**src/rtl/hit_judge.sv**
```systemverilog
// Beat-window hit judge: tracks the first press set per metronome beat and updates score,
// combo, lives and game-over. Define HIT_JUDGE_COMBO_BONUS_EN for the combo >= 8 bonus.
module hit_judge #(
  parameter int unsigned                ARROW_BITS  = 2,
  parameter logic [ARROW_BITS:0]        ARROW_NONE  = 3'd4,
  parameter int unsigned                STATE_BITS  = 1,
  parameter logic [STATE_BITS:0]        STATE_RESET = 2'd0,
  parameter logic [STATE_BITS:0]        STATE_GAME  = 2'd1,
  parameter logic [2:0]                 LIVES_INIT  = 3'd5,
  parameter int unsigned                HIT_POINTS  = 10,
  parameter int unsigned                SCORE_MAX   = 9999
) (
  input  logic                  clk,
  input  logic                  rst_n,
  input  logic                  metronome_clk,
  input  logic [STATE_BITS:0]   state,
  input  logic [ARROW_BITS:0]   arrow3,
  input  logic [3:0]            btn,
  output logic [13:0]           score,
  output logic [7:0]            combo,
  output logic [2:0]            lives,
  output logic                  game_over,
  output logic                  hit_pulse,
  output logic                  miss_pulse
);

  typedef enum logic [1:0] {StArmed, StGood, StBad} win_e;

  logic [2:0]  sync_q;
  logic        beat_q;
  logic [3:0]  btn_prev_q;
  win_e        win_q, win_d, win_merged;
  logic [13:0] score_q, score_d;
  logic [7:0]  combo_q, combo_d;
  logic [2:0]  lives_q, lives_d;
  logic        game_over_q, game_over_d;
  logic        hit_q, hit_d, miss_q, miss_d;

  logic [3:0]  press;
  logic [3:0]  target;
  logic [14:0] bonus;
  logic [14:0] score_sum;

  assign press  = btn & ~btn_prev_q;
  assign target = 4'b0001 << arrow3;

`ifdef HIT_JUDGE_COMBO_BONUS_EN
  assign bonus = (combo_q >= 8'd8) ? 15'd5 : 15'd0;
`else
  assign bonus = 15'd0;
`endif

  assign score_sum = {1'b0, score_q} + 15'(HIT_POINTS) + bonus;

  // First press set of the window decides; later presses are ignored once locked.
  always_comb begin
    win_merged = win_q;
    if (win_q == StArmed && press != 4'b0000) begin
      if (arrow3 == ARROW_NONE || press != target) begin
        win_merged = StBad;
      end else begin
        win_merged = StGood;
      end
    end
  end

  always_comb begin
    win_d       = win_q;
    score_d     = score_q;
    combo_d     = combo_q;
    lives_d     = lives_q;
    game_over_d = game_over_q;
    hit_d       = 1'b0;
    miss_d      = 1'b0;

    if (state == STATE_RESET) begin
      win_d       = StArmed;
      score_d     = 14'd0;
      combo_d     = 8'd0;
      lives_d     = LIVES_INIT;
      game_over_d = 1'b0;
    end else if (state != STATE_GAME || game_over_q) begin
      win_d = StArmed;
    end else if (beat_q) begin
      win_d = StArmed;
      case (win_merged)
        StGood:  hit_d  = 1'b1;
        StBad:   miss_d = 1'b1;
        default: miss_d = (arrow3 != ARROW_NONE);
      endcase
      if (hit_d) begin
        score_d = (score_sum > 15'(SCORE_MAX)) ? 14'(SCORE_MAX) : score_sum[13:0];
        combo_d = (combo_q != 8'hFF) ? combo_q + 8'd1 : combo_q;
      end
      if (miss_d) begin
        combo_d     = 8'd0;
        lives_d     = (lives_q != 3'd0) ? lives_q - 3'd1 : 3'd0;
        game_over_d = (lives_d == 3'd0);
      end
    end else begin
      win_d = win_merged;
    end
  end

  always_ff @(posedge clk or negedge rst_n) begin
    if (!rst_n) begin
      sync_q      <= 3'b000;
      beat_q      <= 1'b0;
      btn_prev_q  <= 4'b0000;
      win_q       <= StArmed;
      score_q     <= 14'd0;
      combo_q     <= 8'd0;
      lives_q     <= LIVES_INIT;
      game_over_q <= 1'b0;
      hit_q       <= 1'b0;
      miss_q      <= 1'b0;
    end else begin
      sync_q      <= {metronome_clk, sync_q[2:1]};
      beat_q      <= ~sync_q[0] & sync_q[1];
      btn_prev_q  <= btn;
      win_q       <= win_d;
      score_q     <= score_d;
      combo_q     <= combo_d;
      lives_q     <= lives_d;
      game_over_q <= game_over_d;
      hit_q       <= hit_d;
      miss_q      <= miss_d;
    end
  end

  assign score      = score_q;
  assign combo      = combo_q;
  assign lives      = lives_q;
  assign game_over  = game_over_q;
  assign hit_pulse  = hit_q;
  assign miss_pulse = miss_q;

endmodule

```
**config.mk**
```make
export PLATFORM = asap7
export DESIGN_NAME = hit_judge
export DESIGN_NICKNAME = d
export VERILOG_FILES = /design/src/rtl/hit_judge.sv
export SDC_FILE = /design/constraint.sdc
export NUM_CORES = 1
export LEC_CHECK = 0
export BUFFER_PORTS_ARGS = -buffer_cell BUFx3_ASAP7_75t_R
export CAP_MARGIN = 20
export CORE_UTILIZATION = 30
export CORNER = TC
export DETAILED_ROUTE_END_ITERATION = 6
export SYNTH_ARGS = -nofsm -noshare
export SYNTH_HDL_FRONTEND = slang
export SYNTH_SLANG_ARGS = --single-unit
export TNS_END_PERCENT = 30
```
**constraint.sdc**
```tcl
# times in ps, capacitances in fF
create_clock -name clk -period 420 [get_ports clk]
set_input_delay 84 -clock clk [delete_from_list [all_inputs] [get_ports clk]]
set_output_delay 84 -clock clk [all_outputs]
set_load 1 [all_outputs]
```
Word-level counts from Yosys, hierarchy flattened
Cells that the tools add are included.
{ "classes": {"eq_ne": 8, "order_cmp": 1, "addsub": 3, "reduce_logical": 16, "bitwise_logic": 4, "n_shift": 1, "n_mux": 39} }
{ "ops": {"columns": ["op", "count"], "rows": [
  ["14-bit two-way mux", 5],
  ["8-bit two-way mux", 6],
  ["1-bit two-way mux", 17],
  ["14-bit by 4-bit adder with 15-bit output, second input constant", 1],
  ["15-bit by 14-bit greater-than comparator with 1-bit output, second input constant", 1],
  ["3-bit two-way mux", 5],
  ["2-bit two-way mux", 5],
  ["3-bit nonzero test", 3],
  ["8-bit by 1-bit adder with 8-bit output, second input constant", 1],
  ["8-bit inequality test, second input constant", 1],
  ["3-bit AND reduction", 2],
  ["2-bit nonzero test", 3],
  ["4-bit bitwise AND", 1],
  ["2-bit zero test", 2],
  ["4-bit inequality test", 1],
  ["4-bit NOT", 1],
  ["4-bit AND reduction", 1],
  ["4-bit nonzero test", 1],
  ["1-bit by 3-bit left shift with 4-bit output, first input constant", 1],
  ["3-bit == test, second input constant", 1],
  ["3-bit zero test", 1],
  ["3-bit inequality test, second input constant", 1],
  ["3-bit by 1-bit subtractor with 3-bit output, second input constant", 1],
  ["2-bit by 1-bit == test with 1-bit output, second input constant", 1],
  ["other kinds (8)", 9]
]} }
{ "totals": {"register_bits": 38, "word_cells": 82, "in_bits": 12, "out_inout_bits": 28} }

Logic depth before layout (Yosys ltp)
Gate-level depths: netlist (run 1).
{ "logic_depth": {"word_depth": 16, "mapped_depth": 9} }

Least setup slack after synthesis (run 1)
No wires, ideal clock.
{ "synth_timing": {"path_type": "input -> register", "start": "input btn[2]", "end": "register lives_q[1] (netlist: lives[1])", "path_buffers": 1, "arrival_ps": 311.4, "setup_slack_ps": 81.0, "stages": 8, "required_ps": 392.4, "cell_sequence": "AND2x2 > OR4x1 > AND5x1 > AO21x1 > AO21x2 > BUFx6f > OR4x1 > AOI21x1"} }
{ "synth_between": {"elab_chain_cells": 12, "word_cells_on_any_way": 15} }
{ "synth_lines": {"columns": ["item", "line", "text"], "rows": [
  ["from (decl)", "18", "input logic [3:0] btn,"],
  ["4-bit bitwise AND (*)", "44", "assign press = btn & ~btn_prev_q;"],
  ["4-bit inequality test", "59", "if (arrow3 == ARROW_NONE || press != target) begin"],
  ["1-bit logical OR", "59", null],
  ["2-bit two-way mux", "59", null],
  ["2-bit two-way mux (*)", "58", "if (win_q == StArmed && press != 4'b0000) begin"],
  ["2-bit == test or 2-bit by 1-bit == test with 1-bit output (tied branches)", "86", "case (win_merged)"],
  ["1-bit one-hot mux with 2 select lines (*)", "86", null],
  ["1-bit two-way mux (*)", "84", "end else if (beat_q) begin"],
  ["1-bit two-way mux (*)", "82", "end else if (state != STATE_GAME || game_over_q) begin"],
  ["1-bit two-way mux (*)", "76", "if (state == STATE_RESET) begin"],
  ["2-bit nonzero test (no line) (*)", null, null],
  ["3-bit AND reduction (no line) (*)", null, null],
  ["to (signal assigned)", "124", "lives_q <= lives_d;"],
  ["to (decl)", "35", "logic [2:0] lives_q, lives_d;"]
]} }
Mark *: on every way between the ends. The rest lies on a longest branch, timed or not. The select of a mux whose other input is x is not followed.
A chain may end at the register's enable or synchronous reset.

Final worst setup path (run 1)
{ "layout_timing": {"start": "register btn_prev_q[1]", "end": "register score_q[8] (netlist: score[8])"} }
{ "layout_between": {"elab_chain_cells": 13, "word_cells_on_any_way": 15} }
{ "layout_lines": {"columns": ["item", "line", "text"], "rows": [
  ["from (decl)", "31", "logic [3:0] btn_prev_q;"],
  ["from (signal assigned)", "120", "btn_prev_q <= btn;"],
  ["4-bit NOT (*)", "44", null],
  ["4-bit bitwise AND (*)", "44", null],
  ["4-bit inequality test", "59", null],
  ["1-bit logical OR", "59", null],
  ["2-bit two-way mux", "59", null],
  ["2-bit two-way mux (*)", "58", null],
  ["2-bit by 1-bit == test with 1-bit output (*)", "86", null],
  ["1-bit two-way mux (*)", "86", null],
  ["1-bit two-way mux (*)", "84", null],
  ["1-bit two-way mux (*)", "82", null],
  ["1-bit two-way mux (*)", "76", null],
  ["2-bit nonzero test (no line) (*)", null, null],
  ["3-bit AND reduction (no line) (*)", null, null],
  ["to (signal assigned)", "122", "score_q <= score_d;"],
  ["to (decl)", "33", "logic [13:0] score_q, score_d;"]
]} }
Marked as above.

==> results of run 1 <==
==> per-layer routing <==
metal | up-vias | wire [um]
M7 | - | 0
M6 | 0 | 0
M4 | 29 | 47
M3 | 116 | 287
M2 | 1255 | 233
M5 | 0 | 20
M1 | 907 | -
==> state kept, by name (all words and copies together) (netlist names) <==
signal / count
sync_q: 3
hit_pulse: 1
beat_q: 1
win_q: 2
btn_prev_q: 4
miss_pulse: 1
combo: 8
game_over: 1
lives: 3
score: 14
==> power by group through the flow <==
stage | Combinational [mW] | Sequential, mW | Clock, mW
CTS | 0.0334 | 0.0723 | 0.0683
floorplan | 0.0247 | 0.0744 | 0
finish | 0.0332 | 0.0723 | 0.0671
global route | 0.0351 | 0.0725 | 0.0711
global placement | 0.0332 | 0.0748 | 0
detailed placement | 0.0333 | 0.0747 | 0
==> layout make-up <==
| type | count | area, um^2 |
|---|---|---|
| clock buffer | 8 | 0.816 |
| fill | 528 | 62.7 |
| inverter | 42 | 1.85 |
| multi-input combinational | 139 | 14.4 |
| sequential | 38 | 14.4 |
| tap | 74 | 2.16 |
| tie | 38 | 1.66 |
| timing repair buffer | 39 | 3.41 |
==> cell families (layout without fill, tap and decap cells) <==
group,count (synthesis),after routing
XOR/XNOR,1,1
AND/OR/NAND/NOR,71,71
AO/OA/AOI/OAI,67,67
buffers and inverters,48,89
flip-flops,38,38
other,1,38
==> path summary, 6_finish.rpt <==
| path | from | endpoint | slack [ps] | depth (start not counted) |
|---|---|---|---|---|
| setup / recovery | btn_prev_q[1] | score[8] | 75 | 7 |
| hold / removal | metronome_clk | sync_q[2] | 25 | 1 |
| setup reg to reg | btn_prev_q[1] | score[8] | 75 | 7 |
| hold reg to reg | sync_q[2] | sync_q[1] | 42 | 1 |
| max in group asynchronous | rst_n | lives[2] | 314 | 1 |
| min in group asynchronous | rst_n | score[6] | 39 | 1 |
==> cell usage in the layout (no fill, tap or decap) <==
| master | instances |
|---|---|
| INVx1 | 41 |
| BUFx3 | 39 |
| DFFASRHQNx1 | 38 |
| TIEHIx1 | 38 |
| AO21x1 | 22 |
| NOR2x1 | 12 |
| AND4x1 | 10 |
| OA21x2 | 10 |
| OR3x1 | 8 |
| AND2x2 | 8 |
| OAI21x1 | 8 |
| AND3x1 | 8 |
| OR2x2 | 7 |
| AO32x1 | 7 |
| BUFx2 | 6 |
| OA211x2 | 5 |
| OR4x1 | 5 |
| NAND2x1 | 4 |
| AND5x1 | 4 |
| AND2x4 | 3 |
| AOI21x1 | 3 |
| AO32x2 | 3 |
| AO221x1 | 2 |
| AO31x2 | 2 |
| AO21x2 | 2 |
| AO22x2 | 2 |
| INVx2 | 1 |
| OR5x1 | 1 |
| XNOR2x2 | 1 |
| NAND2x2 | 1 |
| AO221x2 | 1 |
| BUFx10 | 1 |
| BUFx8 | 1 |
==> per-stage QoR <==
stage,std cells,util
floorplan,263,-
global placement,370,0.374
detailed placement,370,0.374
CTS,378,0.382
global route,378,0.382
finish,378,0.382
==> impl_metrics.env, run 1 <==
export IMPL_status="finished, final reports clean"
export IMPL_yosys_area_top_type="DFFASRHQNx1"
export IMPL_cp_slowest_cell="DFFASRHQNx1"
export IMPL_min_period_ps=345
export IMPL_drv_cap=0
export IMPL_critical_path_max_stage_delay_ps=72
export IMPL_synth_main_ff_cell="DFFASRHQNx1"
export IMPL_pwr_share_comb=0.192
export IMPL_fin_area_um2=38.7
export IMPL_place_ws_ps=47.6
export IMPL_finalSetupViolations=0
export IMPL_synthMostInstantiatedCell="INVx1"
export IMPL_overflow=0
export IMPL_dieArea_um2=149
export IMPL_ir_drop_mv=1.22
export IMPL_syn_area_um2=31.4
export IMPL_die_w_um=12.2
export IMPL_critPathRequiredTime_ps=456
export IMPL_seq_area_frac_synth=0.459
export IMPL_numCtsBuffers=5
export IMPL_htree_levels=2
export IMPL_drtAntennaViolNets=0
export IMPL_drive_above_1_share=0.306
export IMPL_drv_slew=0
export IMPL_dr_total_vias=2307
export IMPL_syn_to_final_growth_pct=23.4
export IMPL_core_area_um2=101
export IMPL_synth_xor_area_share=0.00511
export IMPL_synth_fa_ha_area_frac=0
export IMPL_finalSetupTns_ps=0
export IMPL_routabilityCongestion=0.514
export IMPL_path_delay_family="compound AO/OA/AOI/OAI gates"
export IMPL_clock_latency_ps=54
export IMPL_whs_ps=25.2
export IMPL_syn_inst=226
export IMPL_switching_share=0.326
export IMPL_drt_first_pass_iters=4
export IMPL_layout_nets=315
export IMPL_viasPerCell=6.10
export IMPL_power_switching_mw=0.0563
export IMPL_clk_pin_slew_ps=33
export IMPL_layout_setup_ws_ps=75.2
export IMPL_dpl_cell_area_um2=37.9
export IMPL_cts_buffer_depth=2
export IMPL_drcViolationCount=0
export IMPL_cts_tree="built"
export IMPL_clockRootBuffer="BUFx2"
export IMPL_cp_max_fo=11
export IMPL_netlist_top_cells_count="INVx1 (41), DFFASRHQNx1 (38), AO21x1 (22)"
export IMPL_clkPwrFrac=0.389
export IMPL_io_buffers=39
export IMPL_hold_viol_final=0
export IMPL_ctsResizeCount=0
export IMPL_ys_warn_count=1
export IMPL_rsz0062_at_grt="no"
export IMPL_clock_skew_ps=5.53
export IMPL_p_int_mw=0.116
export IMPL_ios=40
export IMPL_dp_hpwl_um=441
export IMPL_critPathCaptureType="flop"
export IMPL_finalCritPeriodShare=0.821
export IMPL_critical_path_class="reg -> reg"
export IMPL_grt_pass1_wl_um=972
export IMPL_path_cells="AND2x4 -> OR4x1 -> AND5x1 -> AO21x2 -> AOI21x1 -> AO21x1 -> AO32x2"
export IMPL_antenna_cells=0
export IMPL_synth_compound_area_share=0.237
export IMPL_postCtsSetupRepairBufs=0
export IMPL_yosysUniqueCellTypes=32
export IMPL_drtIter0Drc=51
export IMPL_clkSinkCount=38
export IMPL_fp_dieH_um=12.2
export IMPL_synth_comb_area_leader="compound AO/OA/AOI/OAI gates"
export IMPL_synthSimpleGateAreaFrac=0.217
export IMPL_async_reset_ff_frac=1.00
export IMPL_gr_max_usage_layer="M2"
export IMPL_wl_per_cell_um=1.56
export IMPL_crit_buf_inv=0
export IMPL_initial_core_util=0.309
export IMPL_leakagePower_nw=30.3
export IMPL_power_frac_seq=0.419
export IMPL_hold_path_class="in -> reg"
export IMPL_m4_usage=0.0184
export IMPL_ys_seq_elements=38
export IMPL_crit_arrival_ps=381
export IMPL_tightest_slew_ps=119
export IMPL_first_global_vias=2188
export IMPL_synth_top_area_frac=0.459
export IMPL_finalWirelength_um=588
export IMPL_powerDensity_mw_per_mm2=4460
export IMPL_fmax_ghz=2.90
export IMPL_synth_area_leaders="DFFASRHQNx1 (46%), AO21x1 (6.1%), INVx1 (5.7%)"
export IMPL_max_slew_margin=0.627
export IMPL_syn_avg_cell_area_um2=0.139
export IMPL_cp_start_kind="flop"
export IMPL_grt_use_m2=0.111
export IMPL_hold_buffers=0
export IMPL_m3_usage=0.0974
export IMPL_grtUsageTotal=0.0494
export IMPL_grt_max_degree=39
export IMPL_power_mw=0.173
export IMPL_fp_row_count=37
(Power assumes the default switching activity.)
==> run 2: changes to the inputs <==
==> constraint.sdc (replaced) <==
# times in ps, capacitances in fF
create_clock -name clk -period 325 [get_ports clk]
set_input_delay 65 -clock clk [delete_from_list [all_inputs] [get_ports clk]]
set_output_delay 65 -clock clk [all_outputs]
set_load 1 [all_outputs]
==> run 2 against run 1 <==
  * Clock-buffer cell count down 1
  * Setup slack got worse by 72 ps
  * Combinational power is 48% higher
  * Global-route usage increased by 0.18 points
  * Fmax is 7.1% higher
  * Via count rose by 4.1%
  * Sequential share of layout area shrank 1.9 points
  * Register-to-register slack lost 72 ps
  * Core utilization up 2.1 points
  * Clock power grew 31%
  * Non-clock buffer count grew 20
  * Highest routed layer unchanged
  * Sequential power is 29% higher
==> impl_metrics.env, run 2 (same netlist as run 1, synthesis figures left out) <==
export IMPL_status="finished, final reports clean"
export IMPL_rr_endpoint="score[12]"
export IMPL_drtAntennaViolNets=0
export IMPL_drv_slew=0
export IMPL_final_common_cell="BUFx3"
export IMPL_dr_wl_m3_um=306
export IMPL_grt_pass1_wl_um=1010
export IMPL_wl_m4_um=41
export IMPL_critical_path_class="reg -> reg"
export IMPL_switching_share=0.334
export IMPL_place_ws_ps=-8.76
export IMPL_clockRootBuffer="BUFx2"
export IMPL_power_frac_seq=0.405
export IMPL_crit_path_end="score[12]"
export IMPL_max_slew_margin=0.636
export IMPL_dr_total_vias=2401
export IMPL_routabilityCongestion=0.513
export IMPL_clk_pin_slew_ps=36
export IMPL_initial_core_util=0.309
export IMPL_wl_per_cell_um=1.52
export IMPL_drt_first_pass_iters=3
export IMPL_grt_max_degree=39
export IMPL_crit_arrival_ps=361
export IMPL_drv_cap=0
export IMPL_critPathRequiredTime_ps=364
export IMPL_maxUsedRoutingLayer="M5"
export IMPL_finalWirelength_um=604
export IMPL_power_switching_mw=0.0767
export IMPL_fmax_ghz=3.11
export IMPL_min_period_ps=322
export IMPL_fillerInstances=496
export IMPL_dieArea_um2=149
export IMPL_clock_latency_ps=54
export IMPL_dp_hpwl_um=461
export IMPL_p_int_mw=0.153
export IMPL_htree_levels=2
export IMPL_io_buffers=39
export IMPL_drtIter0Drc=92
export IMPL_cts_tree="built"
export IMPL_clock_skew_ps=6.28
export IMPL_numCtsBuffers=5
export IMPL_multi_input_area_um2=14.6
export IMPL_core_area_um2=101
export IMPL_syn_to_final_growth_pct=30.1
export IMPL_seq_area_um2=14.4
export IMPL_pwr_share_comb=0.213
export IMPL_instances_no_fill=398
export IMPL_finalCritPeriodShare=0.990
export IMPL_clkSinkCount=38
export IMPL_overflow=0
export IMPL_ios=40
export IMPL_fp_row_count=37
export IMPL_first_global_vias=2234
export IMPL_dp_cells=387
export IMPL_ir_drop_mv=1.92
export IMPL_largest_reg_flops=14
export IMPL_layout_setup_ws_ps=3.14
export IMPL_cp_max_fo=7
export IMPL_reg2reg_depth=8
export IMPL_leakagePower_nw=34.2
export IMPL_critical_path_startpoint="btn_prev_q[1]"
export IMPL_hold_viol_final=0
export IMPL_viasPerCell=6.03
export IMPL_cp_start_kind="flop"
export IMPL_powerDensity_mw_per_mm2=5630
export IMPL_rsz0062_at_grt="yes"
export IMPL_final_core_util=0.403
export IMPL_rrSetupSlack_ps=3
export IMPL_r2r_start="btn_prev_q[1]"
export IMPL_layout_nets=335
export IMPL_wl_m2_um=234
export IMPL_grtUsageTotal=0.0512
export IMPL_critPathCaptureType="flop"
export IMPL_cts_buffer_depth=2
export IMPL_hold_path_class="in -> reg"
export IMPL_drive_above_1_share=0.355
export IMPL_tightest_slew_ps=116
export IMPL_antenna_cells=0
export IMPL_drcViolationCount=0
export IMPL_finalSetupViolations=0
export IMPL_fp_dieH_um=12.2
export IMPL_clkPwrFrac=0.382
export IMPL_finalSetupTns_ps=0
export IMPL_final_cell_mix="BUFx3 (55), INVx1 (41), DFFASRHQNx1 (38), TIEHIx1 (38), AO21x1 (22)"
export IMPL_die_w_um=12.2
==> run 2: power by group through the flow <==
| stage | clock (mW) | combinational [mW] | sequential (mW) |
|---|---|---|---|
| 5_1_grt | 0.0938 | 0.0518 | 0.0933 |
| 3_5_place_dp | 0 | 0.0476 | 0.0963 |
| 4_1_cts | 0.0903 | 0.0477 | 0.0930 |
| 6_report | 0.0879 | 0.0490 | 0.0930 |
| 2_1_floorplan | 0 | 0.0319 | 0.0961 |
| 3_3_place_gp | 0 | 0.0473 | 0.0962 |
==> run 2: metrics by stage <==
stage	instance area, um^2	total power, mW	hold WS [ps]
after detailed placement	39.6	0.144	47.5
after floorplan	33.0	0.128	38.3
after CTS	40.4	0.231	0.305
after global placement	39.6	0.144	46.9
after global routing	40.8	0.239	0.0796
final	40.8	0.230	5.66
==> run 2: layout make-up <==
cell class              count  area share
tie cells                  38      0.0407
well taps                  74      0.0529
inverters                  42      0.0454
multi-input cells         139       0.358
repair buffers             59       0.130
clock buffers               7      0.0182
clock inverters             1     0.00214
flip-flops and latches     38       0.353
==> run 2: worst max-delay path, cell delays in order, from the launching register on <==
cell and delay, ps:
DFFASRHQNx1 72, AND2x4 26, OR4x1 43, AND5x2 35, AO21x2 37, BUFx3 25
OA211x2 35, NOR2x1 10, OA21x2 21
==> run 2: layer usage <==
metal  up-vias  track usage
M1         947            -
M2        1309        0.112
M3         119        0.105
M4          26       0.0179
M5           0       0.0152
M6           0            0
M7           -            0
==> run 2: worst min-delay path by stage <==
stage	startpoint	to	slack, ps	cells past startpoint
after floorplan	rst_n	lives[0]	38	0
after global placement	sync_q[2]	sync_q[1]	47	1
after detailed placement	sync_q[2]	sync_q[1]	47	1
after CTS	metronome_clk	sync_q[2]	0.3	1
after global routing	btn[0]	btn_prev_q[0]	0.08	1
final	btn[0]	btn_prev_q[0]	6	1
==> run 2: timing repair <==
item,CTS,global route
endpoints found under the hold margin,0,1
setup buffers,0,2
gates resized for setup,0,2
endpoints found under the setup margin,0,12
hold buffers,0,1
==> run 3: changes to the inputs <==
--- a/config.mk
+++ b/config.mk
@@ -10,6 +10,7 @@
 export CORE_UTILIZATION = 30
 export CORNER = TC
 export DETAILED_ROUTE_END_ITERATION = 6
+export RECOVER_POWER = 100
 export SYNTH_ARGS = -nofsm -noshare
 export SYNTH_HDL_FRONTEND = slang
 export SYNTH_SLANG_ARGS = --single-unit
==> run 3 against run 2 <==
  * Clock-buffer cell count unchanged
  * Sequential cell count unchanged
  * Sequential power about the same
  * Sequential share of layout area increased by 0.43 points
  * Critical path depth unchanged
  * Fmax decreased by 0.16%
  * Global-route usage unchanged
  * Critical path type unchanged
  * Critical endpoint unchanged
  * Largest power group unchanged
==> impl_metrics.env, run 3 (same netlist as run 1, synthesis figures left out) <==
export IMPL_finalWirelength_um=604
export IMPL_viasPerCell=5.99
export IMPL_final_cell_mix="INVx1 (41), BUFx2 (40), DFFASRHQNx1 (38), TIEHIx1 (38), AO21x1 (22)"
export IMPL_ir_drop_mv=1.92
export IMPL_drtIter0Drc=80
export IMPL_dr_total_vias=2383
export IMPL_syn_to_final_growth_pct=28.5
export IMPL_overflow=0
export IMPL_drv_slew=0
export IMPL_critPathCaptureType="flop"
export IMPL_critPathRequiredTime_ps=364
export IMPL_cts_buffer_depth=2
export IMPL_hold_viol_final=0
export IMPL_cts_tree="built"
export IMPL_clock_skew_ps=5.99
export IMPL_finalCritPeriodShare=0.992
export IMPL_clkSinkCount=38
export IMPL_final_core_util=0.398
export IMPL_whs_ps=8.10
export IMPL_rrSetupSlack_ps=3
export IMPL_fmax_ghz=3.10
export IMPL_io_buffers=39
export IMPL_fp_row_count=37
export IMPL_fp_dieH_um=12.2
export IMPL_cp_start_kind="flop"
export IMPL_drcViolationCount=0
export IMPL_status="finished, final reports clean"
export IMPL_rsz0062_at_grt="yes"
export IMPL_grt_pass1_wl_um=1010
export IMPL_clock_latency_ps=54
export IMPL_cp_max_fo=7
export IMPL_drt_first_pass_iters=4
export IMPL_core_area_um2=101
export IMPL_antenna_cells=0
export IMPL_htree_levels=2
export IMPL_largest_reg_flops=14
export IMPL_finalSetupViolations=0
export IMPL_dpl_cell_area_um2=39.6
export IMPL_cp_slowest_cell="DFFASRHQNx1"
export IMPL_grtUsageTotal=0.0512
export IMPL_layout_setup_ws_ps=2.63
export IMPL_fillerInstances=516
export IMPL_hold_path_class="in -> reg"
export IMPL_final_common_cell="INVx1"
export IMPL_wl_per_cell_um=1.52
export IMPL_dp_hpwl_um=461
export IMPL_min_period_ps=322
export IMPL_ios=40
export IMPL_tightest_slew_ps=167
export IMPL_place_ws_ps=-8.76
export IMPL_drv_cap=0
export IMPL_first_global_vias=2234
export IMPL_routabilityCongestion=0.513
export IMPL_max_slew_margin=0.477
export IMPL_layout_nets=335
export IMPL_leakagePower_nw=32.2
export IMPL_path_cells="AND2x4 -> OR4x1 -> AND5x2 -> AO21x2 -> BUFx3 -> OA211x2 -> NOR2x1 -> OA21x2"
export IMPL_finalSetupTns_ps=0
export IMPL_die_w_um=12.2
export IMPL_critical_path_max_stage_delay_ps=72
export IMPL_fin_area_um2=40.3
export IMPL_dieArea_um2=149
export IMPL_clockRootBuffer="BUFx2"
export IMPL_critical_path_class="reg -> reg"
export IMPL_grt_max_degree=39
export IMPL_powerDensity_mw_per_mm2=5660
export IMPL_crit_arrival_ps=361
export IMPL_drtAntennaViolNets=0
export IMPL_clk_pin_slew_ps=36
export IMPL_drive_above_1_share=0.355
export IMPL_initial_core_util=0.309
export IMPL_numCtsBuffers=5
==> run 3: final timing paths <==
| path | start | to | depth (start not counted) |
|---|---|---|---|
| max in group asynchronous | rst_n | lives[2] | 1 |
| hold / removal | btn[0] | btn_prev_q[0] | 1 |
| min in group asynchronous | rst_n | score[6] | 1 |
| hold reg to reg | sync_q[2] | sync_q[1] | 1 |
| setup / recovery | btn_prev_q[1] | score[12] | 8 |
| setup reg to reg | btn_prev_q[1] | score[12] | 8 |
==> run 3: cell type report <==
type                       instances  area (um^2)  area share
multi-input combinational        139         14.6       0.362
timing repair buffer              59         4.83       0.120
inverter                          42         1.85      0.0459
sequential                        38         14.4       0.357
tie                               38         1.66      0.0412
clock inverter                     1       0.0875     0.00217
clock buffer                       7        0.744      0.0184
tap                               74         2.16      0.0535
==> run 3: where the power goes <==
part	internal (mW)	switching [mW]	leakage, nW	total [mW]
sequential	0.0899	0.00317	5.79	0.0930
clock	0.0403	0.0474	0.989	0.0877
combinational	0.0218	0.0259	25.4	0.0477
total	0.152	0.0764	32.2	0.228
==> run 3: critical path: cells and delay by family (launching register included) <==
family,cells,cell delay (ps)
and+or+nand+nor,4,115
AOI/OAI and AO/OA,3,94
DFF,1,72
buffers and inverters,1,25
==> run 3: timing repair <==
item / 4_1_cts / 5_1_grt
endpoints found under the setup margin: 0 / 12
resized for setup: 0 / 2
hold buffers: 0 / 1
endpoints found under the hold margin: 0 / 1
setup buffers: 0 / 2
==> run 3: per-stage QoR <==
stage               std cells  power [mW]
detailed placement        387       0.144
floorplan                 263       0.128
global placement          387       0.144
global route              398       0.238
CTS                       395       0.231
finish                    398       0.228
==> run 3: metal layers <==
| layer | share of wire | GRT usage | wire length [um] |
|---|---|---|---|
| M4 | 0.066 | 0.0179 | 40 |
| M7 | 0 | 0 | 0 |
| M2 | 0.39 | 0.112 | 236 |
| M6 | 0 | 0 | 0 |
| M5 | 0.033 | 0.0152 | 20 |
| M3 | 0.51 | 0.105 | 307 |
